File: config.mk
export PLATFORM = ihp-sg13g2
export DESIGN_NAME = simon_block_loader_flat
export DESIGN_NICKNAME = d
export VERILOG_FILES = /design/src/rtl/simon_block_loader_if.sv /design/src/rtl/simon_block_loader.sv /design/src/flat_wrapper.sv
export SDC_FILE = /design/constraint.sdc
export NUM_CORES = 1
export LEC_CHECK = 0
export BUFFER_PORTS_ARGS = -buffer_cell sg13g2_buf_2
export CORE_MARGIN = 24
export CORE_UTILIZATION = 46
export CTS_BUF_LIST = sg13g2_buf_8
export CTS_CLUSTER_DIAMETER = 120
export DETAILED_ROUTE_END_ITERATION = 6
export PLACE_DENSITY = 0.78
export SKIP_LAST_GASP = 1
export SLEW_MARGIN = 20
export SYNTH_ARGS = -nofsm -noshare
export SYNTH_HDL_FRONTEND = slang
export SYNTH_SLANG_ARGS = --single-unit
File: constraint.sdc
create_clock -name clk -period 2.65 [get_ports clk]
set_input_delay 0.1325 -clock clk [delete_from_list [all_inputs] [get_ports clk]]
set_output_delay 0.1325 -clock clk [all_outputs]
set_load 0.005 [all_outputs]
File: src/rtl/simon_block_loader_if.sv
// rtl/simon_block_loader_if.sv - byte-stream, core and ciphertext signals of the SIMON block loader
// err exists only when SIMON_LOADER_TIMEOUT_EN is defined.
interface simon_block_loader_if #(
    parameter int BLOCK_W = 96,
    parameter int KEY_W   = 96
);
    logic [7:0]         s_tdata;
    logic               s_tvalid;
    logic               s_tuser;
    logic               s_tready;
    logic               core_en;
    logic [BLOCK_W-1:0] core_plaintext;
    logic [KEY_W-1:0]   core_key;
    logic               core_done;
    logic [BLOCK_W-1:0] core_ciphertext;
    logic [BLOCK_W-1:0] m_tdata;
    logic               m_tvalid;
    logic               m_tready;
    logic               key_valid;
    logic               busy;
`ifdef SIMON_LOADER_TIMEOUT_EN
    logic               err;
`endif

    // Loader side: consumes the byte stream and core result, produces the block.
    modport slave (
`ifdef SIMON_LOADER_TIMEOUT_EN
        output err,
`endif
        input  s_tdata, s_tvalid, s_tuser, core_done, core_ciphertext, m_tready,
        output s_tready, core_en, core_plaintext, core_key, m_tdata, m_tvalid,
        output key_valid, busy
    );

    modport master (
`ifdef SIMON_LOADER_TIMEOUT_EN
        input  err,
`endif
        output s_tdata, s_tvalid, s_tuser, core_done, core_ciphertext, m_tready,
        input  s_tready, core_en, core_plaintext, core_key, m_tdata, m_tvalid,
        input  key_valid, busy
    );
endinterface

File: src/rtl/simon_block_loader.sv
// rtl/simon_block_loader.sv - byte-stream feeder and result capture for the SIMON-96/96 core
// Optional run timeout with sticky err: define SIMON_LOADER_TIMEOUT_EN.
module simon_block_loader #(
    parameter int BLOCK_W = 96,
    parameter int KEY_W   = 96
`ifdef SIMON_LOADER_TIMEOUT_EN
    ,
    parameter int TIMEOUT = 80
`endif
) (
    input  logic                  clk,
    input  logic                  rst,
    simon_block_loader_if.slave   bus
);
    localparam int BLOCK_BYTES = BLOCK_W / 8;
    localparam int KEY_BYTES   = KEY_W / 8;
    localparam int PT_CNT_W    = $clog2(BLOCK_BYTES + 1);
    localparam int KEY_CNT_W   = $clog2(KEY_BYTES + 1);

    typedef enum logic [1:0] {S_FILL, S_START, S_RUN, S_OUT} state_t;

    state_t               state_q, state_d;
    logic [BLOCK_W-1:0]   pt_q, pt_d;
    logic [KEY_W-1:0]     key_q, key_d;
    logic [PT_CNT_W-1:0]  pt_cnt_q, pt_cnt_d;
    logic [KEY_CNT_W-1:0] key_cnt_q, key_cnt_d;
    logic                 key_valid_q, key_valid_d;
    logic                 core_en_q, core_en_d;
    logic [BLOCK_W-1:0]   m_tdata_q, m_tdata_d;
    logic                 m_tvalid_q, m_tvalid_d;
`ifdef SIMON_LOADER_TIMEOUT_EN
    localparam int RUN_CNT_W = $clog2(TIMEOUT + 1);
    logic [RUN_CNT_W-1:0] run_cnt_q, run_cnt_d;
    logic                 err_q, err_d;
`else
    logic                 run_first_q, run_first_d;
`endif

    logic pt_full;
    logic s_tready;
    logic byte_acc;
    logic run_blank;

    assign pt_full  = (pt_cnt_q == PT_CNT_W'(BLOCK_BYTES));
    // Ready is forced low while rst is held so every output reads 0 in reset.
    assign s_tready = !rst && (state_q == S_FILL) && (bus.s_tuser || !pt_full);
    assign byte_acc = bus.s_tvalid && s_tready;

    // The first S_RUN cycle may still see done left over from the previous block.
`ifdef SIMON_LOADER_TIMEOUT_EN
    assign run_blank = (run_cnt_q == '0);
`else
    assign run_blank = run_first_q;
`endif

    always_comb begin
        state_d     = state_q;
        pt_d        = pt_q;
        key_d       = key_q;
        pt_cnt_d    = pt_cnt_q;
        key_cnt_d   = key_cnt_q;
        key_valid_d = key_valid_q;
        core_en_d   = 1'b0;
        m_tdata_d   = m_tdata_q;
        m_tvalid_d  = m_tvalid_q;
`ifdef SIMON_LOADER_TIMEOUT_EN
        run_cnt_d   = run_cnt_q;
        err_d       = err_q;
`else
        run_first_d = run_first_q;
`endif
        case (state_q)
            S_FILL: begin
                if (byte_acc) begin
                    if (bus.s_tuser) begin
                        key_d = {key_q[KEY_W-9:0], bus.s_tdata};
                        if (key_cnt_q == '0) begin
                            key_valid_d = 1'b0;
                        end
                        if (key_cnt_q == KEY_CNT_W'(KEY_BYTES - 1)) begin
                            key_cnt_d   = '0;
                            key_valid_d = 1'b1;
                        end else begin
                            key_cnt_d = key_cnt_q + 1'b1;
                        end
                    end else begin
                        pt_d     = {pt_q[BLOCK_W-9:0], bus.s_tdata};
                        pt_cnt_d = pt_cnt_q + 1'b1;
                    end
                end else if (pt_full && key_valid_q) begin
                    state_d   = S_START;
                    core_en_d = 1'b1;
                end
            end
            S_START: begin
                state_d = S_RUN;
`ifdef SIMON_LOADER_TIMEOUT_EN
                run_cnt_d = '0;
`else
                run_first_d = 1'b1;
`endif
            end
            S_RUN: begin
`ifndef SIMON_LOADER_TIMEOUT_EN
                run_first_d = 1'b0;
`endif
                if (!run_blank && bus.core_done) begin
                    m_tdata_d  = bus.core_ciphertext;
                    m_tvalid_d = 1'b1;
                    state_d    = S_OUT;
                end
`ifdef SIMON_LOADER_TIMEOUT_EN
                else if (run_cnt_q == RUN_CNT_W'(TIMEOUT - 1)) begin
                    err_d    = 1'b1;
                    pt_cnt_d = '0;
                    state_d  = S_FILL;
                end else begin
                    run_cnt_d = run_cnt_q + 1'b1;
                end
`endif
            end
            S_OUT: begin
                if (bus.m_tready) begin
                    m_tvalid_d = 1'b0;
                    pt_cnt_d   = '0;
                    state_d    = S_FILL;
                end
            end
            default: state_d = S_FILL;
        endcase
    end

    always_ff @(posedge clk) begin
        if (rst) begin
            state_q     <= S_FILL;
            pt_q        <= '0;
            key_q       <= '0;
            pt_cnt_q    <= '0;
            key_cnt_q   <= '0;
            key_valid_q <= 1'b0;
            core_en_q   <= 1'b0;
            m_tdata_q   <= '0;
            m_tvalid_q  <= 1'b0;
`ifdef SIMON_LOADER_TIMEOUT_EN
            run_cnt_q   <= '0;
            err_q       <= 1'b0;
`else
            run_first_q <= 1'b0;
`endif
        end else begin
            state_q     <= state_d;
            pt_q        <= pt_d;
            key_q       <= key_d;
            pt_cnt_q    <= pt_cnt_d;
            key_cnt_q   <= key_cnt_d;
            key_valid_q <= key_valid_d;
            core_en_q   <= core_en_d;
            m_tdata_q   <= m_tdata_d;
            m_tvalid_q  <= m_tvalid_d;
`ifdef SIMON_LOADER_TIMEOUT_EN
            run_cnt_q   <= run_cnt_d;
            err_q       <= err_d;
`else
            run_first_q <= run_first_d;
`endif
        end
    end

    assign bus.s_tready       = s_tready;
    assign bus.core_en        = core_en_q;
    assign bus.core_plaintext = pt_q;
    assign bus.core_key       = key_q;
    assign bus.m_tdata        = m_tdata_q;
    assign bus.m_tvalid       = m_tvalid_q;
    assign bus.key_valid      = key_valid_q;
    assign bus.busy           = (state_q == S_START) || (state_q == S_RUN);
`ifdef SIMON_LOADER_TIMEOUT_EN
    assign bus.err            = err_q;
`endif
endmodule

File: src/flat_wrapper.sv
// flat-port wrapper written by rule: the top's interface ports become plain ports
module simon_block_loader_flat 
#(
    parameter int BLOCK_W = 96,
    parameter int KEY_W   = 96

)
  (clk, rst, bus_s_tdata, bus_s_tvalid, bus_s_tuser, bus_core_done, bus_core_ciphertext, bus_m_tready, bus_s_tready, bus_core_en, bus_core_plaintext, bus_core_key, bus_m_tdata, bus_m_tvalid, bus_key_valid, bus_busy);
  simon_block_loader_if #(.BLOCK_W(BLOCK_W), .KEY_W(KEY_W)) bus_i ();
  input  logic clk;
  input  logic rst;
  input wire logic [$bits(bus_i.s_tdata)-1:0] bus_s_tdata;
  input wire logic [$bits(bus_i.s_tvalid)-1:0] bus_s_tvalid;
  input wire logic [$bits(bus_i.s_tuser)-1:0] bus_s_tuser;
  input wire logic [$bits(bus_i.core_done)-1:0] bus_core_done;
  input wire logic [$bits(bus_i.core_ciphertext)-1:0] bus_core_ciphertext;
  input wire logic [$bits(bus_i.m_tready)-1:0] bus_m_tready;
  output wire logic [$bits(bus_i.s_tready)-1:0] bus_s_tready;
  output wire logic [$bits(bus_i.core_en)-1:0] bus_core_en;
  output wire logic [$bits(bus_i.core_plaintext)-1:0] bus_core_plaintext;
  output wire logic [$bits(bus_i.core_key)-1:0] bus_core_key;
  output wire logic [$bits(bus_i.m_tdata)-1:0] bus_m_tdata;
  output wire logic [$bits(bus_i.m_tvalid)-1:0] bus_m_tvalid;
  output wire logic [$bits(bus_i.key_valid)-1:0] bus_key_valid;
  output wire logic [$bits(bus_i.busy)-1:0] bus_busy;
  assign bus_i.s_tdata = bus_s_tdata;
  assign bus_i.s_tvalid = bus_s_tvalid;
  assign bus_i.s_tuser = bus_s_tuser;
  assign bus_i.core_done = bus_core_done;
  assign bus_i.core_ciphertext = bus_core_ciphertext;
  assign bus_i.m_tready = bus_m_tready;
  assign bus_s_tready = bus_i.s_tready;
  assign bus_core_en = bus_i.core_en;
  assign bus_core_plaintext = bus_i.core_plaintext;
  assign bus_core_key = bus_i.core_key;
  assign bus_m_tdata = bus_i.m_tdata;
  assign bus_m_tvalid = bus_i.m_tvalid;
  assign bus_key_valid = bus_i.key_valid;
  assign bus_busy = bus_i.busy;
  simon_block_loader #(.BLOCK_W(BLOCK_W), .KEY_W(KEY_W)) u_core (.clk(clk), .rst(rst), .bus(bus_i));
endmodule
======== Word level (Yosys, flattened, before mapping) ========
Index checks and enable logic that the tools add are counted.
storage, ports and cells
  bits in registers ....................... 302
  bits in latches ......................... 0
  bits in writable memories ............... 0
  memory bits (read-only) ................. 0
  input bits .............................. 110
  memories kept ........................... 0
operators by class
  $add $sub $neg .......................... 2
  multiply operators ...................... 0
  divide/modulo/power cells ............... 0
  magnitude comparators ................... 0
  equal/unequal tests ..................... 11
  shift-type cells ........................ 0
  muxes and demuxes ....................... 17
  bitwise logic cells ..................... 2
  reduce and logical (&&, ||, !) cells .... 24
operators with widths
  operator             count
  $mux 4               4
  $reduce_and 4->1     3
  $reduce_and 3->1     3
  $add 4x1->4 const B  2
  $eq 4x4->1 const B   2
  $mux 2               4
  $ne 2x2->1 const B   4
  $pmux 2 s4           1
  $pmux 4 s2           1
  $reduce_bool 2->1    4
  $logic_and 1x1->1    5
  $mux 1               5
  $eq 2x2->1 const B   2
  $logic_not 4->1      1
  $ne 2x1->1 const B   2
  $pmux 1 s2           2
  $logic_not 1->1      3
  $reduce_or 3->1      1
  $eq 2x1->1 const B   1
  $logic_not 2->1      1
  $logic_or 1x1->1     2
  $not 1->1            2
  $reduce_and 2->1     1

======== Longest topological paths before layout ========
Gate-level depths: netlist of the first run.
  depth in word-level cells ............... 7
  gate-level depth with buffers ........... 10
  depth with buffers taken out ............ 4

======== Worst setup path after synthesis of the first run ========
No wires, ideal clock.
  path type ............................... flip-flop to flip-flop
  from .................................... register u_core.state_q[1]
  to ...................................... register u_core.key_q[81], in the netlist u_core.bus.core_key[81]
  library setup time ...................... 0.128 ns
  arrival time ............................ 0.976 ns
  slack ................................... 1.546 ns
  stages on the path, launching flop included .. 11
  buffers on the path ..................... 6
  path through ............................ dfrbpq_1 -> buf_8 -> or3_1 -> buf_4 -> buf_16 -> nor2_2 -> buf_8 -> buf_16 -> buf_16 -> nand2_2 -> a21oi_2
on the way
  word-level cells in the longest chain between the ends .. 5
RTL lines
  item                                   RTL line                                            text
  start: declaration                     simon_block_loader.sv:22                            state_t state_q, state_d;
  start signal: assignment               simon_block_loader.sv:151                           state_q <= state_d;
  $logic_not 2->1 (*)                    simon_block_loader.sv:46, simon_block_loader.sv:72
  $logic_and 1x1->1 (2 in series)        simon_block_loader.sv:46                            assign s_tready = !rst && (state_q == S_FILL) && (bus.s_tuser || !pt_full);
  $logic_and 1x1->1                      simon_block_loader.sv:47                            assign byte_acc = bus.s_tvalid && s_tready;
  $reduce_and 3->1 (no source line) (*)  -
  end signal: assignment                 simon_block_loader.sv:153                           key_q <= key_d;
  end: declaration                       simon_block_loader.sv:24                            logic [KEY_W-1:0] key_q, key_d;
Every way passes the cells marked *; elsewhere a longest branch is shown, timed or not.
A chain may end at the register's enable or synchronous reset.

======== Final worst setup path of the first run ========
  from .................................... input rst
  to ...................................... register u_core.key_q[74], in the netlist u_core.bus.core_key[74]
on the way
  word-level cells in the longest chain between the ends .. 5
RTL lines
  item                               RTL line                  text
  start: declaration                 flat_wrapper.sv:11        input logic rst;
  $logic_not 1->1                    simon_block_loader.sv:46
  $logic_and 1x1->1 (2 in series)    simon_block_loader.sv:46
  $logic_and 1x1->1                  simon_block_loader.sv:47
  $reduce_and 3->1 (no source line)  -
Several ways; a longest one is shown, not always the timed one.

==> flow_metrics.env, run 1 <==
export IMPL_status="finished, final reports clean"
export IMPL_p_total_w=0.00902
export IMPL_netlist_instances=1369
export IMPL_crit_end="u_core.bus.core_key[74]$_SDFFE_PP0P_"
export IMPL_start_kind="primary input"
export IMPL_min_path_type="in -> reg"
export IMPL_setup_viol=0
export IMPL_syn_area_per_cell_um2=17.8
export IMPL_die_width_um=278
export IMPL_final_util=0.611
export IMPL_combPwrFrac=0.037
export IMPL_drv_fanout=0
export IMPL_cp_max_fo=8
export IMPL_clk_pin_slew_ns=0.03
export IMPL_numCtsBuffers=47
export IMPL_h_tree_depth=3
export IMPL_dieArea_um2=77500
export IMPL_grt_pass1_wl_mm=87.6
export IMPL_grt_max_degree=9
export IMPL_gp_congestion=0.641
export IMPL_r2r_start="u_core.state_q[1]$_SDFFE_PP0P_"
export IMPL_rr_worst_depth=7
export IMPL_synth_seq_cells=302
export IMPL_dp_cells=2122
export IMPL_start_util=0.468
export IMPL_nWellTaps=0
export IMPL_grt_pass1_vias=12088
export IMPL_synthTopCellsByArea="dfrbpq_1 61%, nand2_1 11%, a21oi_1 10%"
export IMPL_antenna_found_initial=0
export IMPL_cp_end_kind="register"
export IMPL_die_height_um=278
export IMPL_rsz0062_at_grt="false"
export IMPL_ctsHoldBuffers=18
export IMPL_diodes=0
export IMPL_clock_sinks=302
export IMPL_firstDrtPassIters=4
export IMPL_area_delta_synth_final_pct=30.5
export IMPL_cts_repair_resized=0
export IMPL_yosys_area_top_type="dfrbpq_1"
export IMPL_p_sw_w=0.00136
export IMPL_clockBufferDepth=3
export IMPL_wl_mm=60.2
export IMPL_setup_tns_ns=0
export IMPL_vias_per_cell=5.39
export IMPL_core_um2=52100
export IMPL_fp_row_count=60
export IMPL_crit_type="in -> reg"
export IMPL_final_nets=2324
export IMPL_reg2reg_to="u_core.bus.m_tdata[38]$_SDFFE_PP0P_"
export IMPL_drv_cap=0
export IMPL_seqPwrFrac=0.686
export IMPL_reg2reg_slack_ns=0.93
export IMPL_cts_tree="built"
export IMPL_p_leak_nw=1440
export IMPL_gr_total_overflow=0
export IMPL_drc=0
export IMPL_numPortBuffers=402
export IMPL_ir_worst_vdd_uv=5060
export IMPL_fin_skew_ns=0.00788
export IMPL_cts_setup_buffers=0
export IMPL_ctsRootBufferMaster="buf_8"
export IMPL_setup_worst_path_start="rst"
export IMPL_maxSlewHeadroom=0.796
export IMPL_period_share=0.700
export IMPL_dr_first_iter_drc_count=691
export IMPL_final_max_slew_viol_count=0
export IMPL_cp_required_ns=2.81
export IMPL_layout_drive_gt1_share=0.225
export IMPL_ios=403
export IMPL_worst_slew_pin_slew_ns=0.512
export IMPL_max_clock_freq_mhz=539
export IMPL_switching_share=0.150
export IMPL_avgRoutedWirePerCell_um=27.2
export IMPL_postRouteAntennaNets=0
export IMPL_netlist_area_um2=24400
export IMPL_synth_cell_types=33
export IMPL_synth_seq_area_share=0.606
export IMPL_hold_ws_ns=0.0251
export IMPL_fin_crit_ns=1.86
export IMPL_yosys_area_top_type_share=0.606
export IMPL_p_per_area_nw_per_um2=283
export IMPL_route_vias_total=11943
export IMPL_instances_no_fill=2215
export IMPL_dp_hpwl_mm=48.3
export IMPL_ys_warn_count=1
export IMPL_clkLatencyLatePin_ns=0.28
export IMPL_internal_power_w=0.00766
export IMPL_clockPowerShare=0.277
export IMPL_critPathArrivalTime_ns=2.01
export IMPL_grt_use_total=0.0965
export IMPL_hold_violations=0
-- layout by cell type (no fill, tap or decap), drive strengths merged, types with 2 or more instances in the layout --
cell         instances
buf                627
nand2              390
dfrbpq             302
tiehi              302
a21oi              293
o21ai              101
nand3              100
dlygate4sd3         43
nor2                11
inv                  7
nor3                 6
a221oi               5
and2                 4
nand2b               4
nor2b                3
nand3b               3
and3                 3
nor4                 2
xnor2                2
a21o                 2
-- cell families (layout without fill, tap and decap cells) --
logic type	count (synthesis)	in the layout	share of synthesized area
mux	1	1	0.000744
compound gates	401	401	0.155
flops	302	302	0.606
simple gates	529	529	0.172
buf+inv	132	677	0.0645
other cells	1	302	0.000297
xor+xnor	3	3	0.00178
-- power groups by stage --
stage                     sequential, W  combinational (W)  clock [W]
final                           0.00619           0.000336    0.00250
after global routing            0.00618           0.000372    0.00270
after CTS                       0.00619           0.000300    0.00254
after detailed placement        0.00625           0.000282          0
after global placement          0.00625           0.000278          0
after floorplan                 0.00625           0.000197          0
-- flip-flops by register name (all words and copies together) (netlist names) --
name / count
u_core.bus.core_en: 1
u_core.key_cnt_q: 4
u_core.bus.core_key: 96
u_core.state_q: 2
u_core.bus.m_tvalid: 1
u_core.run_blank: 1
u_core.bus.core_plaintext: 96
u_core.pt_cnt_q: 4
u_core.bus.m_tdata: 96
u_core.bus.key_valid: 1
-- per-stage QoR --
step | cell area, µm² | setup WS (ns)
detailed placement | 30000 | 0.829
finish | 31800 | 0.794
CTS | 31400 | 0.808
global placement | 30000 | 0.875
global route | 31800 | 0.652
floorplan | 26600 | 1.55
-- worst min path at each step --
stage	cells after the start	startpoint	endpoint	slack [ns]
final	3	bus_core_ciphertext[4]	u_core.bus.m_tdata[4]$_SDFFE_PP0P_	0.03
after global routing	3	bus_core_ciphertext[79]	u_core.bus.m_tdata[79]$_SDFFE_PP0P_	0.0003
after detailed placement	2	u_core.bus.m_tdata[33]$_SDFFE_PP0P_	u_core.bus.m_tdata[33]$_SDFFE_PP0P_	0.29
after floorplan	2	bus_s_tdata[0]	u_core.bus.core_key[0]$_SDFFE_PP0P_	0.24
after global placement	2	u_core.bus.m_tdata[60]$_SDFFE_PP0P_	u_core.bus.m_tdata[60]$_SDFFE_PP0P_	0.29
after CTS	3	bus_core_ciphertext[20]	u_core.bus.m_tdata[20]$_SDFFE_PP0P_	0.0003
-- worst max-delay path: stages --
cell,delay [ns]
dlygate4sd3_1,0.36
buf_2,0.11
buf_1,0.14
buf_1,0.19
buf_1,0.19
buf_1,0.16
buf_1,0.18
buf_1,0.17
buf_1,0.14
buf_1,0.17
a21oi_1,0.07
-- cell usage after synthesis --
master / instances
nor2_1: 10
or2_1: 1
nand2b_1: 4
tiehi: 1
buf_4: 12
nor3_2: 1
and4_1: 1
buf_2: 32
nor3_1: 5
dfrbpq_1: 302
nor4_1: 2
inv_1: 5
xnor2_1: 2
nand3b_1: 3
a21o_1: 2
buf_1: 58
or3_1: 1
buf_16: 4
a21oi_2: 19
mux2_1: 1
nand3_1: 100
o21ai_1: 101
and3_1: 3
inv_2: 1
nor2_2: 1
and2_1: 4
xor2_1: 1
nor2b_1: 3
buf_8: 20
a221oi_1: 5
nand2_2: 20
a21oi_1: 274
nand2_1: 370
-- cell type report --
| cell class | instances | area, µm² |
|---|---|---|
| fill | 2700 | 20300 |
| sequential | 302 | 14800 |
| multi-input combinational | 934 | 8030 |
| timing repair buffer | 621 | 5640 |
| tie | 302 | 2190 |
| clock buffer | 49 | 1160 |
| inverter | 6 | 34.5 |
| clock inverter | 1 | 7.26 |
-- routing by layer --
layer	GRT usage	vias to the layer above	routed length, µm
Metal5	0	-	5
Metal4	0.000445	3	1310
Metal3	0.157	213	27200
Metal2	0.237	5481	31600
Metal1	-	6246	-
(Power assumes the default switching activity.)
==> run 2: changes to the inputs <==
==> constraint.sdc (replaced) <==
create_clock -name clk -period 1.8 [get_ports clk]
set_input_delay 0.09 -clock clk [delete_from_list [all_inputs] [get_ports clk]]
set_output_delay 0.09 -clock clk [all_outputs]
set_load 0.005 [all_outputs]
==> flow_metrics.env, run 2 (synthesis gave the netlist of run 1 again) <==
export IMPL_numCtsBuffers=47
export IMPL_n_fill_cell=2573
export IMPL_start_util=0.468
export IMPL_reg2reg_slack_ns=0.35
export IMPL_h_tree_depth=3
export IMPL_clock_sinks=302
export IMPL_clk_pin_slew_ns=0.03
export IMPL_rsz0062_at_grt="false"
export IMPL_drc=0
export IMPL_cp_required_ns=1.95
export IMPL_start_kind="register"
export IMPL_fin_crit_ns=1.45
export IMPL_diodes=0
export IMPL_ios=403
export IMPL_dieArea_um2=77500
export IMPL_gr_total_overflow=0
export IMPL_critPathArrivalTime_ns=1.59
export IMPL_setup_viol=0
export IMPL_grt_max_degree=9
export IMPL_postRouteAntennaNets=0
export IMPL_area_delta_synth_final_pct=35.6
export IMPL_clkLatencyLatePin_ns=0.28
export IMPL_cts_repair_resized=0
export IMPL_mostFrequentLayoutCells="413 x buf_2, 370 x nand2_1, 302 x dfrbpq_1, 302 x tiehi, 274 x a21oi_1"
export IMPL_reg2reg_to="u_core.bus.core_plaintext[37]$_SDFFE_PP0P_"
export IMPL_core_um2=52100
export IMPL_fp_row_count=60
export IMPL_firstDrtPassIters=5
export IMPL_maxSlewHeadroom=0.906
export IMPL_route_vias_total=12766
export IMPL_layout_drive_gt1_share=0.220
export IMPL_setup_tns_ns=0
export IMPL_r2r_start="u_core.pt_cnt_q[2]$_SDFFE_PP0P_"
export IMPL_cp_end_kind="register"
export IMPL_final_common_cell="buf_2"
export IMPL_die_height_um=278
export IMPL_clockBufferDepth=3
export IMPL_dp_hpwl_mm=48.5
export IMPL_fin_skew_ns=0.00808
export IMPL_cts_tree="built"
export IMPL_grt_use_total=0.107
export IMPL_min_path_type="in -> reg"
export IMPL_drv_fanout=0
export IMPL_wl_mm=65.2
export IMPL_gp_congestion=0.640
export IMPL_vias_per_cell=5.54
export IMPL_p_total_w=0.0134
export IMPL_nWellTaps=0
export IMPL_ctsRootBufferMaster="buf_8"
export IMPL_rr_worst_depth=7
export IMPL_period_share=0.803
export IMPL_grt_pass1_vias=12895
export IMPL_grt_pass1_wl_mm=96.3
export IMPL_antenna_found_initial=0
export IMPL_worstHoldPathCells=3
export IMPL_avgRoutedWirePerCell_um=28.3
export IMPL_p_leak_nw=1390
export IMPL_die_width_um=278
export IMPL_final_nets=2413
export IMPL_cp_max_fo=8
export IMPL_ir_worst_vdd_uv=16900
export IMPL_worst_slew_pin_slew_ns=0.235
export IMPL_p_per_area_nw_per_um2=405
export IMPL_dr_first_iter_drc_count=853
export IMPL_crit_type="reg -> reg"
export IMPL_numPortBuffers=402
export IMPL_drv_cap=0
export IMPL_worstHoldEndpoint="u_core.state_q[0]$_SDFFE_PP0P_"
export IMPL_min_from="bus_s_tuser"
export IMPL_cts_setup_buffers=0
export IMPL_hold_violations=0
export IMPL_final_max_slew_viol_count=0
export IMPL_status="finished, final reports clean"
export IMPL_max_clock_freq_mhz=692
run 2: cell types whose count changed in the layout (fill, tap and decap cells not counted):
cell / change
buf_4: +1
dlygate4sd3_1: +61
buf_2: +6
buf_1: +19
buf_8: +2
run 2: worst max-delay path: stages (launching register included):
cell	delay [ns]
dfrbpq_1	0.20
nor2b_1	0.17
a21o_1	0.26
buf_2	0.19
buf_2	0.12
buf_1	0.18
o21ai_1	0.11
a21oi_1	0.10
run 2: metal layers:
layer	share of wire	wire, µm	track usage	vias up
Metal4	0.033	2180	0.00211	4
Metal2	0.52	33700	0.266	5958
Metal1	-	-	-	6428
Metal3	0.45	29200	0.169	376
Metal5	0.0024	159	0.000892	-
run 2: worst max path at each step:
| stage | start | end |
|---|---|---|
| 4_1_cts | u_core.pt_cnt_q[3]$_SDFFE_PP0P_ | u_core.bus.core_plaintext[37]$_SDFFE_PP0P_ |
| 6_report | u_core.pt_cnt_q[2]$_SDFFE_PP0P_ | u_core.bus.core_plaintext[37]$_SDFFE_PP0P_ |
| 3_3_place_gp | u_core.state_q[0]$_SDFFE_PP0P_ | u_core.bus.core_key[88]$_SDFFE_PP0P_ |
| 5_1_grt | u_core.pt_cnt_q[3]$_SDFFE_PP0P_ | u_core.bus.core_plaintext[37]$_SDFFE_PP0P_ |
| 2_1_floorplan | u_core.state_q[1]$_SDFFE_PP0P_ | u_core.bus.core_key[81]$_SDFFE_PP0P_ |
| 3_5_place_dp | u_core.pt_cnt_q[3]$_SDFFE_PP0P_ | u_core.bus.core_plaintext[37]$_SDFFE_PP0P_ |
run 2: stage by stage:
step / instances / setup WS [ns] / hold slack [ns] / instance area [µm²] / util
floorplan: 1670 / 0.696 / 0.196 / 26600 / -
finish: 2304 / 0.355 / 0.0749 / 33100 / 0.635
detailed placement: 2150 / 0.376 / 0.267 / 30200 / 0.580
CTS: 2304 / 0.358 / 0.0449 / 33100 / 0.635
global route: 2304 / 0.244 / 0.0412 / 33100 / 0.635
global placement: 2149 / 0.458 / 0.262 / 30200 / 0.580
run 2: final cells by class:
| cell class | instances | area, µm² | share of cell area |
|---|---|---|---|
| clock buffers | 49 | 1160 | 0.0349 |
| clock inverters | 1 | 7.26 | 0.000219 |
| inverters | 6 | 34.5 | 0.00104 |
| multi-input cells | 934 | 8030 | 0.243 |
| flip-flops and latches | 302 | 14800 | 0.447 |
| tie cells | 302 | 2190 | 0.0662 |
| repair buffers | 710 | 6890 | 0.208 |
run 2: power by group:
| group | internal [W] | total (W) | switching (W) |
|---|---|---|---|
| clock | 0.00201 | 0.00367 | 0.00166 |
| sequential | 0.00910 | 0.00911 | 0.0000131 |
| combinational | 0.000258 | 0.000610 | 0.000352 |
| total | 0.0114 | 0.0134 | 0.00203 |
run 2: what timing repair did:
| item | 4_1_cts | 5_1_grt |
|---|---|---|
| hold buffers | 104 | 0 |
| hold endpoints to repair | 112 | 0 |
| endpoints found under the setup margin | 0 | 0 |
